--- src/rtl/render_pkg.sv ---
// Shared definitions for the raster scan renderer: colours, FSM states and
// the signed point-in-rectangle test used by both hit paths.
package render_pkg;

  // Palette used by the renderer; WHITE is kept for sinks that want a
  // default fill colour.
  localparam logic [23:0] WHITE   = 24'hffffff;
  localparam logic [23:0] BKCOLOR = 24'h00ab00;
  localparam logic [23:0] DOODLE  = 24'h00ff00;
  localparam logic [23:0] BLOCK   = 24'hff0000;

  // Width of the signed coordinate space. 32-bit world values minus a
  // 32-bit camera offset need 33 bits; one more bit keeps rx+w and ry+h
  // from overflowing.
  localparam int COORD_W = 34;

  typedef logic signed [COORD_W-1:0] coord_t;

  typedef enum logic [1:0] {
    IDLE = 2'd0,
    SCAN = 2'd1,
    EMIT = 2'd2,
    DONE = 2'd3
  } state_t;

  // Point (px,py) lies in [rx, rx+w) x [ry, ry+h); all operands are signed.
  function automatic logic in_rect(input coord_t px, input coord_t py,
                                   input coord_t rx, input coord_t ry,
                                   input coord_t w,  input coord_t h);
    return (px >= rx) && (px < rx + w) && (py >= ry) && (py < ry + h);
  endfunction

endpackage

--- src/rtl/rect_hit.sv ---
// Combinational point-in-rectangle compare on signed 34-bit coordinates.
module rect_hit
  import render_pkg::*;
(
  input  coord_t px,
  input  coord_t py,
  input  coord_t rx,
  input  coord_t ry,
  input  coord_t w,
  input  coord_t h,
  output logic   hit
);

  // Pure compare, no state.
  always_comb begin
    hit = in_rect(px, py, rx, ry, w, h);
  end

endmodule

--- src/rtl/render_scan_sequencer.sv ---
// Raster-order pixel renderer. For every pixel it walks the block table one
// entry per cycle through a synchronous read port, then emits the resolved
// colour over a valid/ready handshake.
//
// Handshake: a pixel transfers on a rising clk edge where pixel_valid and
// pixel_ready are both high. While pixel_valid is high, pixel_x, pixel_y and
// pixel_color hold steady until the transfer; pixel_valid is low on the
// cycle after a transfer (no back-to-back pixels).
module render_scan_sequencer
  import render_pkg::*;
#(
  parameter int SCREEN_WIDTH  = 400,
  parameter int SCREEN_HEIGHT = 700,
  parameter int BLOCK_WIDTH   = 40,
  parameter int BLOCK_HEIGHT  = 5,
  parameter int NUM_BLOCKS    = 16,
  parameter int DOODLE_SIZE   = 1,
  parameter int IDX_W         = $clog2(NUM_BLOCKS)
) (
  input  logic             clk,
  input  logic             reset,
  input  logic             frame_start,
  input  logic [31:0]      doodleX,
  input  logic [31:0]      doodleY,
  input  logic [31:0]      minY,
  output logic [IDX_W-1:0] blk_idx,
  input  logic [31:0]      blk_x,
  input  logic [31:0]      blk_y,
  input  logic             blk_active,
  output logic [31:0]      pixel_x,
  output logic [31:0]      pixel_y,
  output logic [23:0]      pixel_color,
  output logic             pixel_valid,
  input  logic             pixel_ready,
  output logic             busy,
  output logic             frame_done,
  output state_t           fsm_state
);

  // Coordinate counter width covers the larger screen dimension.
  localparam int CW = $clog2((SCREEN_WIDTH > SCREEN_HEIGHT) ? SCREEN_WIDTH : SCREEN_HEIGHT);
  // Scan counter runs 0..NUM_BLOCKS: one issue-only cycle plus one
  // evaluate cycle per table entry.
  localparam int SW = $clog2(NUM_BLOCKS + 1);

  localparam logic [CW-1:0]    X_LAST    = CW'(SCREEN_WIDTH - 1);
  localparam logic [CW-1:0]    Y_LAST    = CW'(SCREEN_HEIGHT - 1);
  localparam logic [SW-1:0]    SCAN_LAST = SW'(NUM_BLOCKS);
  localparam logic [IDX_W-1:0] IDX_LAST  = IDX_W'(NUM_BLOCKS - 1);

  localparam coord_t BLK_W = COORD_W'(BLOCK_WIDTH);
  localparam coord_t BLK_H = COORD_W'(BLOCK_HEIGHT);
  localparam coord_t DOO_S = COORD_W'(DOODLE_SIZE);

  state_t         state;
  logic [CW-1:0]  x_cnt;
  logic [CW-1:0]  y_cnt;
  logic [SW-1:0]  scan_cnt;
  logic           hit_flag;

  // Frame snapshot: inputs are frozen at frame accept so the whole frame is
  // rendered from one consistent camera/doodle position.
  logic [31:0]    doodle_x_snap;
  logic [31:0]    doodle_y_snap;
  logic [31:0]    min_y_snap;

  // Signed views of the current pixel and the rectangles under test.
  coord_t px_s;
  coord_t py_s;
  coord_t blk_rx;
  coord_t blk_ry;
  coord_t doo_rx;
  coord_t doo_ry;

  logic   blk_hit;
  logic   doodle_hit;
  logic   blk_eval;

  // Coordinates widened to the signed compare space; screen y of world
  // objects is world y minus the camera offset and may be negative.
  always_comb begin
    px_s   = COORD_W'(x_cnt);
    py_s   = COORD_W'(y_cnt);
    blk_rx = {2'b00, blk_x};
    blk_ry = {2'b00, blk_y} - {2'b00, min_y_snap};
    doo_rx = {2'b00, doodle_x_snap};
    doo_ry = {2'b00, doodle_y_snap} - {2'b00, min_y_snap};
  end

  rect_hit u_block_hit (
    .px  (px_s),
    .py  (py_s),
    .rx  (blk_rx),
    .ry  (blk_ry),
    .w   (BLK_W),
    .h   (BLK_H),
    .hit (blk_hit)
  );

  rect_hit u_doodle_hit (
    .px  (px_s),
    .py  (py_s),
    .rx  (doo_rx),
    .ry  (doo_ry),
    .w   (DOO_S),
    .h   (DOO_S),
    .hit (doodle_hit)
  );

  // Returned table entry counts only from the second scan cycle on, when
  // the read data belongs to an index issued by this pixel's scan.
  always_comb begin
    blk_eval = (scan_cnt != '0) && blk_active && blk_hit;
  end

  // Main sequencer: frame accept, block scan, pixel emit and frame done.
  always_ff @(posedge clk) begin
    if (reset) begin
      state         <= IDLE;
      x_cnt         <= '0;
      y_cnt         <= '0;
      scan_cnt      <= '0;
      hit_flag      <= 1'b0;
      blk_idx       <= '0;
      pixel_color   <= '0;
      pixel_valid   <= 1'b0;
      busy          <= 1'b0;
      frame_done    <= 1'b0;
      doodle_x_snap <= '0;
      doodle_y_snap <= '0;
      min_y_snap    <= '0;
    end else begin
      frame_done <= 1'b0;
      case (state)
        IDLE: begin
          if (frame_start) begin
            doodle_x_snap <= doodleX;
            doodle_y_snap <= doodleY;
            min_y_snap    <= minY;
            x_cnt         <= '0;
            y_cnt         <= '0;
            scan_cnt      <= '0;
            hit_flag      <= 1'b0;
            blk_idx       <= '0;
            busy          <= 1'b1;
            state         <= SCAN;
          end
        end

        SCAN: begin
          if (blk_eval) begin
            hit_flag <= 1'b1;
          end
          // Issue the next table address while entries remain.
          if (blk_idx != IDX_LAST) begin
            blk_idx <= blk_idx + IDX_W'(1);
          end
          if (scan_cnt == SCAN_LAST) begin
            // Last entry is being evaluated now, so fold it in directly.
            if (doodle_hit) begin
              pixel_color <= DOODLE;
            end else if (hit_flag || blk_eval) begin
              pixel_color <= BLOCK;
            end else begin
              pixel_color <= BKCOLOR;
            end
            pixel_valid <= 1'b1;
            state       <= EMIT;
          end else begin
            scan_cnt <= scan_cnt + SW'(1);
          end
        end

        EMIT: begin
          if (pixel_ready) begin
            pixel_valid <= 1'b0;
            scan_cnt    <= '0;
            hit_flag    <= 1'b0;
            blk_idx     <= '0;
            if (x_cnt == X_LAST) begin
              x_cnt <= '0;
              if (y_cnt == Y_LAST) begin
                y_cnt      <= '0;
                busy       <= 1'b0;
                frame_done <= 1'b1;
                state      <= DONE;
              end else begin
                y_cnt <= y_cnt + CW'(1);
                state <= SCAN;
              end
            end else begin
              x_cnt <= x_cnt + CW'(1);
              state <= SCAN;
            end
          end
        end

        DONE: begin
          // frame_done is high for exactly this cycle; a frame_start seen
          // here is dropped.
          state <= IDLE;
        end

        default: begin
          state <= IDLE;
        end
      endcase
    end
  end

  // Coordinate counters zero-extended onto the 32-bit pixel bus.
  always_comb begin
    pixel_x   = 32'(x_cnt);
    pixel_y   = 32'(y_cnt);
    fsm_state = state;
  end

endmodule

--- config.mk ---
export PLATFORM = ihp-sg13g2
export DESIGN_NAME = render_scan_sequencer
export DESIGN_NICKNAME = d
export VERILOG_FILES = /design/src/rtl/render_pkg.sv /design/src/rtl/rect_hit.sv /design/src/rtl/render_scan_sequencer.sv
export SDC_FILE = /design/constraint.sdc
export NUM_CORES = 1
export LEC_CHECK = 0
export BUFFER_PORTS_ARGS = -buffer_cell sg13g2_buf_2
export CAP_MARGIN = 25
export CORE_ASPECT_RATIO = 1.5
export CORE_UTILIZATION = 50
export CTS_BUF_LIST = sg13g2_buf_8 sg13g2_buf_16
export CTS_CLUSTER_SIZE = 4
export DETAILED_ROUTE_END_ITERATION = 7
export PLACE_DENSITY = 0.74
export SLEW_MARGIN = 10
export SYNTH_ARGS = -nofsm -noshare
export SYNTH_HDL_FRONTEND = slang
export SYNTH_SLANG_ARGS = --single-unit
--- constraint.sdc ---
create_clock -name clk -period 3.6 [get_ports clk]
set_input_delay 0.36 -clock clk [delete_from_list [all_inputs] [get_ports clk]]
set_output_delay 0.36 -clock clk [all_outputs]
set_load 0.1 [all_outputs]
Word-level counts from Yosys, hierarchy flattened
Cells that the tools add are included.
Widths: inputs -> output; s select.

word-level totals
  bits in registers = 155
  input port bits = 165
  output and inout port bits = 97

cells by class
  add/sub/neg operators = 10
  $lt $le $gt $ge = 8
  equal/unequal tests = 15
  multiplexer cells = 36
  bitwise gates (word level) = 3
  reduce and logical (&&, ||, !) cells = 25

operators by type and width
  kind                   number
  $lt 11x34->1           4
  $ge 11x33->1           2
  $sub 32x32->33         2
  $ge 10x32->1           2
  $mux 10                6
  $mux 24                2
  $pmux 10 s2            2
  $add 33x2->34 const B  1
  $add 33x4->34 const B  1
  $add 32x1->33 const B  1
  $add 32x6->33 const B  1
  $add 10x1->10 const B  2
  $ne 2x2->1 const B     8
  $reduce_and 4->1       4
  $mux 5                 3
  $pmux 5 s3             1
  $mux 4                 3
  $pmux 4 s3             1
  $eq 10x10->1 const B   1
  $eq 10x9->1 const B    1
  $mux 2                 5
  $mux 1                 9
  $reduce_and 3->1       3
  $logic_and 1x1->1      8
  18 further kinds       24

Logic depth before layout (Yosys ltp)
Gate-level depths: netlist (run 1).

  depth in word-level cells = 9
  depth in mapped cells = 20
  depth with buffers taken out = 16

Cells and area by module
From an unflattened synthesis (run 1), not the netlist that was laid out.

unflattened totals
  cell total of the unflattened synthesis = 3830
  area total of the unflattened synthesis = 42621.4 sq um

modules (own cells, without submodules)
  module                 instances  cells each  area an instance (sq um)
  rect_hit               2          1275        12775.9
  render_scan_sequencer  1          1280        17069.6

Worst setup path before layout (run 1)
No wires, ideal clock.

  path type = in2reg
  start = in blk_y[0]
  end = reg pixel_color[15]
  data arrival time = 2.526 ns
  required time = 3.481 ns
  setup slack = 0.955 ns
  cell stages on the path = 18
  path buffers = 3
  cells stage by stage = nor2b_2 -> buf_4 -> a221oi_1 -> buf_2 -> nand3b_1 -> buf_8 -> and4_1 -> o21ai_1 -> a21o_1 -> a221oi_1 -> or4_1 -> nand4_1 -> o21ai_1 -> xnor2_1 -> nor4_1 -> nand4_1 -> and2_2 -> a21o_1

on the way
  word-level cells in the longest chain between the ends = 8
  elaborated cells on any way between the ends = 10

ends and longest elaborated chain
  what                                               line                          text
  start, declared                                    render_scan_sequencer.sv:28   input logic [31:0] blk_y,
  $sub 32x32->33 *                                   render_scan_sequencer.sv:85   blk_ry = {2'b00, blk_y} - {2'b00, min_y_snap};
  $add 33x4->34 or $ge 11x33->1 (tied branches)      render_pkg.sv:30              return (px >= rx) && (px < rx + w) && (py >= ry) && (py < ry + h);
  $lt 11x34->1 or $logic_and 1x1->1 (tied branches)  render_pkg.sv:30
  $logic_and 1x1->1 *                                render_pkg.sv:30
  $logic_and 1x1->1 *                                render_scan_sequencer.sv:113  blk_eval = (scan_cnt != '0) && blk_active && blk_hit;
  $logic_or 1x1->1 *                                 render_scan_sequencer.sv:162  end else if (hit_flag || blk_eval) begin
  $mux 24 *                                          render_scan_sequencer.sv:162
  $mux 24 *                                          render_scan_sequencer.sv:160  if (doodle_hit) begin
  end signal, assigned                               render_scan_sequencer.sv:161  pixel_color <= DOODLE;
  end signal, assigned                               render_scan_sequencer.sv:163  pixel_color <= BLOCK;
  end signal, assigned                               render_scan_sequencer.sv:165  pixel_color <= BKCOLOR;
  end, declared                                      render_scan_sequencer.sv:32   output logic [23:0] pixel_color,

Every way passes the cells marked *; elsewhere a longest branch is shown, timed or not.
A chain may end at the register's enable or synchronous reset.

Final worst setup path (run 1)
  start = reg min_y_snap[1]
  end = reg pixel_color[15]

on the way
  word-level cells in the longest chain between the ends = 8
  elaborated cells on any way between the ends = 16

ends and longest elaborated chain
  what                                               line                          text
  start, declared                                    render_scan_sequencer.sv:65   logic [31:0] min_y_snap;
  start signal, assigned                             render_scan_sequencer.sv:139  min_y_snap <= minY;
  $sub 32x32->33                                     render_scan_sequencer.sv:85
  $add 33x4->34 or $ge 11x33->1 (tied branches)      render_pkg.sv:30
  $lt 11x34->1 or $logic_and 1x1->1 (tied branches)  render_pkg.sv:30
  $logic_and 1x1->1                                  render_pkg.sv:30
  $logic_and 1x1->1                                  render_scan_sequencer.sv:113
  $logic_or 1x1->1                                   render_scan_sequencer.sv:162
  $mux 24                                            render_scan_sequencer.sv:162
  $mux 24 *                                          render_scan_sequencer.sv:160

Marked as above.

==> results.yml, run 1 <==
yosys:
  synth_top_flop_cell: "dfrbpq_1"
  postSynthCellCount: 1654
  synth_area_um2: 20600
  synth_top_area_share: 0.319
  synth-seq-cells: 134
  synth_comb_area_leader: "simple AND/OR/NAND/NOR gates"
  ys_seq_area_frac: 0.319
  synth_area_leaders: "dfrbpq_1, a22oi_1, xnor2_1, buf_1, o21ai_1"
  yosysUniqueCellTypes: 38
  synth_xor_area_frac: 0.0832
  postSynthAreaPerCell_um2: 12.4
  synth_area_leader_cell: "dfrbpq_1"
  yosysWarningCount: 1
  synth_compound_area_frac: 0.188
  yosys.area_share.simple: 0.292
  synth.most_common_cell: "inv_1"
  synth.mux.area_fraction: 0.00714
  synth_commonest_cells: "inv_1, buf_1, dfrbpq_1"
timing:
  finalHoldViolCount: 0
  min_period_over_period: 0.872
  setup_ws_ps: 460
  setup_violations: 0
  fmax_mhz: 318
  worst_pin_slew_ps: 490
  fin_skew_ps: 21.9
  finalMaxSlewViolations: 0
  fin_crit_ps: 3140
  drv_fanout: 1
  tns_ps: 0
  slew_headroom: 0.805
  rsz0062_at_grt: "false"
setup_path:
  worstPathMaxFanout: 7
  critPathKind: "reg2reg"
  critPathLaunchType: "register"
  cpMaxStageDelayCell: "a221oi_1"
  cp_cell_sequence: "buf_1, nand2b_2, a221oi_1, nand3b_1, and4_1, o21ai_1, a21o_1, a221oi_1, or4_1, nand4_1, o21ai_1, xnor2_1, nor4_1, nand4_1, and2_2, a21o_1"
  critPathCaptureType: "register"
  crit_family: "simple AND/OR/NAND/NOR gates"
  cp_data_required_time_ps: 3850
  crit_buf_inv: 1
  critPathMaxStageDelay_ps: 290
  cp_data_arrival_time_ps: 3390
route:
  routedWlPerCell_um: 25.0
  drc: 0
  vias_per_cell: 6.03
  vias: 12000
  postRouteAntennaNets: 0
  drt_iter0_drc: 756
  first_pass_iters: 5
  drt_wl_total_mm: 49.9
global_route:
  antenna_found_initial: 0
  grt-ovfl-total: 0
  grt_max_degree: 17
  grt_pass1_wl_mm: 76.3
  globalRouteTotalUtil: 0.115
  grt_pass1_vias: 11500
clock_network:
  cts_root_buffer: "buf_8"
  clkSinkCount: 134
  postCtsHoldBufs: 0
  htreeDepth: 5
  cts-resized-gates: 0
  clkTransAtPathRegs_ps: 30
  clockBufferDepth: 3
  clock_latency_ps: 380
  cts_setup_buffers: 0
  cts_buffers: 49
  cts_tree: "built"
worst_hold_path:
  hold_path.class: "in2reg"
floorplanning:
  die_h_um: 283
  dieArea_um2: 56900
  ioPinCount: 262
  core.rowCount: 65
  start_util: 0.507
  core_area_um2: 40600
  die_w_um: 201
  nWellTaps: 0
cells_and_area:
  drive_gt1_frac: 0.133
  num_antenna_cells: 0
  nFillCells: 2266
  fin_nets: 2158
  area_delta_synth_final_pct: 19.1
placed_design:
  io_buffers: 209
  dp_hpwl_mm: 41.5
  gp_congestion: 0.577
  pre_cts_slack_ps: 476
power_and_ir_drop:
  power_density_nw_per_um2: 205
  p_leak_nw: 1120
  peakVddDrop_mv: 6.77
  power_w: 0.00503
run_status:
  violations: "max-fanout violations"
  status: "finished, violations left"
job:
  maxCapViolCount: 0
[state kept, by name, summed over array words and instances, names as in the netlist]
register,count
fsm_state,2
pixel_color,3
x_cnt,10
blk_idx,4
busy,1
frame_done,1
min_y_snap,32
hit_flag,1
y_cnt,10
doodle_x_snap,32
pixel_valid,1
doodle_y_snap,32
scan_cnt,5
[placed cells by master, fill, tap and decap left out, types with 38 or more instances in the layout]
cell,synthesis,final
buf_2,11,209
nor2_1,129,129
dfrbpq_1,134,134
tielo,1,52
xnor2_1,84,84
buf_1,153,65
nor3_1,52,52
nand3_1,61,61
inv_1,174,180
o21ai_1,118,118
a22oi_1,116,116
nor4_1,38,38
a21oi_1,90,90
tiehi,1,134
nand2b_1,80,80
nand2_1,126,126
nor2b_1,64,64
[power breakdown]
| group | internal (W) | total [W] | switching [W] |
|---|---|---|---|
| combinational | 0.000350 | 0.000973 | 0.000623 |
| sequential | 0.00211 | 0.00217 | 0.0000579 |
| clock | 0.00132 | 0.00189 | 0.000565 |
[path summary, 6_finish.rpt]
| check | cells past startpoint | startpoint | end | slack, ps |
|---|---|---|---|---|
| setup / recovery | 16 | min_y_snap[1] | pixel_color[15] | 460 |
| hold / removal | 3 | doodleX[3] | doodle_x_snap[3] | 150 |
| setup reg to reg | 16 | min_y_snap[1] | pixel_color[15] | 460 |
| hold reg to reg | 2 | hit_flag | hit_flag | 300 |
[worst register-to-register path, stage delays in order (launching register included)]
cell and delay [ps]:
dfrbpq_1 190, buf_1 140, nand2b_2 160, a221oi_1 290
nand3b_1 220, and4_1 280, o21ai_1 110, a21o_1 140
a221oi_1 230, or4_1 160, nand4_1 190, o21ai_1 210
xnor2_1 130, nor4_1 200, nand4_1 150, and2_2 120
a21o_1 100
[metal layers]
layer | global-route usage | vias to the layer above | wire length, um
Metal5 | 0 | - | 4
Metal4 | 0.00282 | 2 | 2970
Metal3 | 0.166 | 454 | 20400
Metal2 | 0.305 | 5412 | 26500
Metal1 | - | 6179 | -
[logic make-up after synthesis]
family,count (synthesis)
AND/OR/NAND/NOR,673
AO/OA/AOI/OAI,376
buffers and inverters,344
flip-flops,134
XOR/XNOR,118
multiplexers,7
other,2
[through the flow]
stage / utilization / cell area (um^2) / hold slack, ps / std cells
after floorplan: - / 21900 / 274 / 1838
after global placement: 0.566 / 23000 / 291 / 1942
after detailed placement: 0.566 / 23000 / 294 / 1942
after CTS: 0.604 / 24500 / 125 / 1997
after global routing: 0.604 / 24500 / 89.3 / 1997
final: 0.604 / 24500 / 154 / 1997
[cell type report]
type                            instances  area, um^2  area share
Sequential cell                       134        6560       0.268
Inverter                              174         947      0.0386
Multi-Input combinational cell       1174       11700       0.479
Tie cell                              186        1350      0.0551
Timing Repair Buffer                  274        2370      0.0966
Clock buffer                           49        1500      0.0614
Clock inverter                          6        32.7     0.00133
Note: power is estimated with default switching activity, not from simulation.
==> run 2, diff against run 1 <==
--- a/config.mk
+++ b/config.mk
@@ -12,7 +12,7 @@
 export CTS_BUF_LIST = sg13g2_buf_8 sg13g2_buf_16
 export CTS_CLUSTER_SIZE = 4
 export DETAILED_ROUTE_END_ITERATION = 7
-export PLACE_DENSITY = 0.74
+export PLACE_DENSITY_LB_ADDON = 0.1
 export SLEW_MARGIN = 10
 export SYNTH_ARGS = -nofsm -noshare
 export SYNTH_HDL_FRONTEND = slang
==> run 2 against run 1 <==
The flow still finishes with violations (max-fanout violations). Worst hold slack improved by 2.2 ps. Register-to-register slack about the same. Clock skew decreased by 5.6 ps. Utilization increased by 0.072 points. Highest routed layer is now Metal4. Critical endpoint unchanged. Non-clock buffer count increased by 3. Clock power about the same. Global-route usage increased by 0.15 points. Combinational power increased by 0.8%. Largest cell class unchanged. Maximum frequency increased by 0.42%. Sequential share of layout area about the same.
==> results.yml, run 2 (synthesis results as in run 1) <==
clock_network:
  postCtsHoldBufs: 0
  cts_setup_buffers: 0
  clkTransAtPathRegs_ps: 30
  cts_tree: "built"
  clock_latency_ps: 380
  clockBufferDepth: 3
  cts-resized-gates: 0
  clkSinkCount: 134
  cts_root_buffer: "buf_8"
  cts_buffers: 49
  htreeDepth: 5
cells_and_area:
  area_delta_synth_final_pct: 19.2
  top_regs: "doodle_x_snap x32, doodle_y_snap x32, min_y_snap x32"
  fin_nets: 2161
  num_antenna_cells: 0
  drive_gt1_frac: 0.135
  final_common_cell: "buf_2"
  final_cell_mix: "buf_2, inv_1, dfrbpq_1, tiehi, nor2_1"
worst_hold_path:
  hold_path_depth: 3
  hold_path.class: "in2reg"
  min_to: "min_y_snap[30]"
  hold_start: "minY[30]"
timing:
  tns_ps: 0
  drv_fanout: 1
  rsz0062_at_grt: "false"
  fin_skew_ps: 16.4
  worst_pin_slew_ps: 559
  min_period_over_period: 0.869
  finalHoldViolCount: 0
  setup_violations: 0
  slew_headroom: 0.777
  fmax_mhz: 320
  fin_crit_ps: 3130
  finalMaxSlewViolations: 0
floorplanning:
  start_util: 0.507
  core_area_um2: 40600
  die_h_um: 283
  nWellTaps: 0
  dieArea_um2: 56900
  core.rowCount: 65
  ioPinCount: 262
  die_w_um: 201
route:
  dr_wl_metal3_mm: 20.5
  vias: 12000
  postRouteAntennaNets: 0
  wl_metal4_mm: 2.99
  first_pass_iters: 5
  routedWlPerCell_um: 25.4
  drt_wl_total_mm: 50.9
  drt_iter0_drc: 941
  drc: 0
  drt-metal2-wl_mm: 27.3
  vias_per_cell: 6.01
global_route:
  grt_pass1_wl_mm: 76.8
  grt-ovfl-total: 0
  globalRouteTotalUtil: 0.117
  grt_pass1_vias: 11500
  grt_max_degree: 17
  antenna_found_initial: 0
setup_path:
  reg2reg_depth: 16
  cp_data_required_time_ps: 3850
  reg2reg_from: "min_y_snap[0]"
  critPathKind: "reg2reg"
  regToRegSetupSlack_ps: 470
  r2r-end: "pixel_color[15]"
  cp_data_arrival_time_ps: 3380
  critPathLaunchType: "register"
  critPathCaptureType: "register"
  worstPathMaxFanout: 7
power_and_ir_drop:
  power_w: 0.00504
  peakVddDrop_mv: 6.64
  p_leak_nw: 1110
  power_density_nw_per_um2: 205
placed_design:
  io_buffers: 209
  dp_hpwl_mm: 42.4
  gp_congestion: 0.602
run_status:
  status: "finished, violations left"
  violations: "max-fanout violations"
job:
  maxCapViolCount: 0
[run 2: cell types whose count changed in the layout (fill, tap and decap cells not counted)]
| cell | delta |
|---|---|
| buf_2 | +4 |
| buf_1 | -1 |
[run 2: how the worst max path moves through the flow]
stage,startpoint,to,cells past startpoint
2_1_floorplan,blk_y[0],pixel_color[15],18
3_3_place_gp,blk_y[0],pixel_color[15],17
3_5_place_dp,blk_y[0],pixel_color[15],17
4_1_cts,min_y_snap[0],pixel_color[15],16
5_1_grt,min_y_snap[0],pixel_color[15],16
6_report,min_y_snap[0],pixel_color[15],16
[run 2: cell type report]
cell class | instances | area (um^2)
fillers | 2323 | 16000
multi-input cells | 1174 | 11700
repair buffers | 277 | 2400
clock buffers | 49 | 1500
inverters | 174 | 947
flip-flops and latches | 134 | 6560
tie cells | 186 | 1350
clock inverters | 6 | 32.7
[run 2: critical path: stages (launching register included)]
cell	delay (ps)
dfrbpq_1	230
nor2b_1	150
a21oi_1	150
o21ai_1	380
a221oi_1	190
or3_1	290
a221oi_1	200
nor4_2	120
o21ai_1	180
a21oi_1	140
nand3b_1	130
a22oi_1	100
nand4_1	170
nor3_1	160
nand4_1	200
o21ai_1	130
a21o_1	90
[run 2: report_power, final]
group	switching, W	internal [W]
sequential	0.0000578	0.00211
clock	0.000571	0.00132
combinational	0.000629	0.000351
total	0.00126	0.00378
[run 2: stage by stage]
stage | setup WS (ps) | hold slack [ps] | cell area [um^2] | utilization | instances
after floorplan | 955 | 274 | 21900 | - | 1838
after global placement | 569 | 297 | 23000 | 0.567 | 1945
after detailed placement | 523 | 295 | 23000 | 0.567 | 1945
after CTS | 500 | 119 | 24500 | 0.605 | 2000
after global routing | 165 | 110 | 24500 | 0.605 | 2000
final | 473 | 156 | 24500 | 0.605 | 2000
[run 2: routing by layer]
layer / GRT usage / vias up / part of all wire
Metal5: 0 / - / 0
Metal4: 0.00449 / 0 / 0.059
Metal3: 0.168 / 450 / 0.40
Metal2: 0.308 / 5381 / 0.54
Metal1: - / 6179 / -
==> run 3, diff against run 2 <==
--- a/config.mk
+++ b/config.mk
@@ -7,12 +7,13 @@
 export LEC_CHECK = 0
 export BUFFER_PORTS_ARGS = -buffer_cell sg13g2_buf_2
 export CAP_MARGIN = 25
-export CORE_ASPECT_RATIO = 1.5
+export CORE_ASPECT_RATIO = 1.4
 export CORE_UTILIZATION = 50
 export CTS_BUF_LIST = sg13g2_buf_8 sg13g2_buf_16
 export CTS_CLUSTER_SIZE = 4
 export DETAILED_ROUTE_END_ITERATION = 7
 export PLACE_DENSITY_LB_ADDON = 0.1
+export REMOVE_ABC_BUFFERS = 1
 export SLEW_MARGIN = 10
 export SYNTH_ARGS = -nofsm -noshare
 export SYNTH_HDL_FRONTEND = slang
==> run 3 against run 2 <==
The run still ends with max-fanout violations unresolved. Non-clock buffer count down 2. Global-route usage down 0.29 points. Utilization down 0.22 points. Setup slack better by 68 ps. Clock power about the same. Sequential share of layout area about the same. Wire length down 3.3%. First-iteration DRC count down 24%. Maximum frequency up 2.2%. Design area about the same. Die area down 0.16%. Sequential power about the same. Critical path type unchanged. Largest cell class unchanged. Largest power group unchanged.
==> results.yml, run 3 (synthesis results as in run 1) <==
cells_and_area:
  final_common_cell: "buf_2"
  area_delta_synth_final_pct: 19.1
  num_antenna_cells: 0
  fin_nets: 2159
  final_area_um2: 24500
  top_regs: "doodle_x_snap x32, doodle_y_snap x32, min_y_snap x32"
  final_cell_mix: "buf_2, inv_1, dfrbpq_1, tiehi, nor2_1"
  drive_gt1_frac: 0.135
clock_network:
  cts-resized-gates: 0
  cts_buffers: 49
  clockBufferDepth: 3
  postCtsHoldBufs: 0
  cts_root_buffer: "buf_8"
  clock_latency_ps: 380
  clkSinkCount: 134
  clkTransAtPathRegs_ps: 30
  htreeDepth: 5
  cts_setup_buffers: 0
  cts_tree: "built"
timing:
  setup_violations: 0
  finalHoldViolCount: 0
  finalMaxSlewViolations: 0
  holdWs_ps: 155
  min_period_over_period: 0.850
  fin_crit_ps: 3060
  fin_skew_ps: 13.6
  worst_pin_slew_ps: 653
  slew_headroom: 0.740
  rsz0062_at_grt: "false"
  drv_fanout: 1
  fmax_mhz: 327
setup_path:
  cp_data_arrival_time_ps: 3310
  worstPathMaxFanout: 8
  critPathLaunchType: "register"
  cp_data_required_time_ps: 3850
  critPathMaxStageDelay_ps: 290
  critPathKind: "reg2reg"
  critPathMostFrequentCell: "o21ai_1"
  critPathCaptureType: "register"
  cp_cell_sequence: "buf_1, nand2b_2, a221oi_1, nand3b_1, and4_1, o21ai_1, a21o_1, a221oi_1, or4_1, nand4_1, o21ai_1, a21oi_1, xnor2_1, nor2_1, nand4_1, and2_2, o21ai_1"
  cpMaxStageDelayCell: "a221oi_1"
route:
  vias_per_cell: 5.94
  routedWlPerCell_um: 24.6
  drt_wl_total_mm: 49.2
  postRouteAntennaNets: 0
  drt_iter0_drc: 716
  first_pass_iters: 4
  drc: 0
  vias: 11900
power_and_ir_drop:
  p_clk_frac: 0.375
  p_leak_nw: 1110
  peakVddDrop_mv: 6.64
  power_density_nw_per_um2: 205
  seqPwrFrac: 0.430
  p_switching_w: 0.00125
  combPwrFrac: 0.195
  switching_share: 0.248
  internal-power_w: 0.00378
floorplanning:
  core.rowCount: 63
  dieArea_um2: 56800
  ioPinCount: 262
  core_area_um2: 40700
  die_h_um: 275
  nWellTaps: 0
  die_w_um: 206
  start_util: 0.506
global_route:
  antenna_found_initial: 0
  grt_pass1_wl_mm: 76.5
  grt_pass1_vias: 11700
  grt_max_degree: 17
  globalRouteTotalUtil: 0.114
  grt-ovfl-total: 0
run_status:
  violations: "max-fanout violations"
  status: "finished, violations left"
worst_hold_path:
  hold_path.class: "in2reg"
job:
  maxCapViolCount: 0
placed_design:
  io_buffers: 209
  gp_congestion: 0.523
  dp_hpwl_mm: 40.6
  dpl_cell_area_um2: 23000
-- run 3: per-stage QoR --
stage	std cells	power [W]	setup WS, ps	setup TNS, ps	util
finish	1998	0.00503	541	0	0.603
global route	1998	0.00524	236	0	0.603
CTS	1998	0.00504	555	0	0.603
detailed placement	1943	0.00314	516	0	0.565
global placement	1943	0.00313	575	0	0.565
floorplan	1668	0.00288	-311	-29550	-
-- run 3: worst max-delay path, delay by kind of cell, from the launching register on --
kind	cells	cell delay, ps
AO/OA/AOI/OAI	7	1190
XOR/XNOR	1	120
buffers and inverters	1	140
AND/OR/NAND/NOR	8	1320
flip-flops	1	170
-- run 3: metal layers --
layer	global-route usage	vias up	routed length, um	part of all wire
Metal5	0	-	4	0.000081
Metal4	0.00161	4	2010	0.041
Metal3	0.167	342	20300	0.41
Metal2	0.300	5347	26900	0.55
Metal1	-	6171	-	-
-- run 3: worst paths after layout --
| kind | startpoint | to | slack (ps) | cells past startpoint |
|---|---|---|---|---|
| worst max-delay path | min_y_snap[1] | hit_flag | 540 | 17 |
| worst min-delay path | doodleY[18] | doodle_y_snap[18] | 160 | 3 |
| worst max register to register | min_y_snap[1] | hit_flag | 540 | 17 |
| worst min register to register | hit_flag | hit_flag | 300 | 2 |
-- run 3: final cells by class --
class / instances / area (um^2)
clock buffer: 49 / 1500
inverter: 174 / 947
timing repair buffer: 275 / 2380
fill: 2348 / 16200
multi-input combinational: 1174 / 11700
sequential: 134 / 6560
tie: 186 / 1350
clock inverter: 6 / 32.7
-- run 3: power by group through the flow --
stage | clock [W] | sequential, W | combinational, W
final | 0.00189 | 0.00217 | 0.000981
after global routing | 0.00199 | 0.00217 | 0.00108
after CTS | 0.00191 | 0.00217 | 0.000967
after detailed placement | 0 | 0.00218 | 0.000961
after global placement | 0 | 0.00218 | 0.000949
after floorplan | 0 | 0.00218 | 0.000696
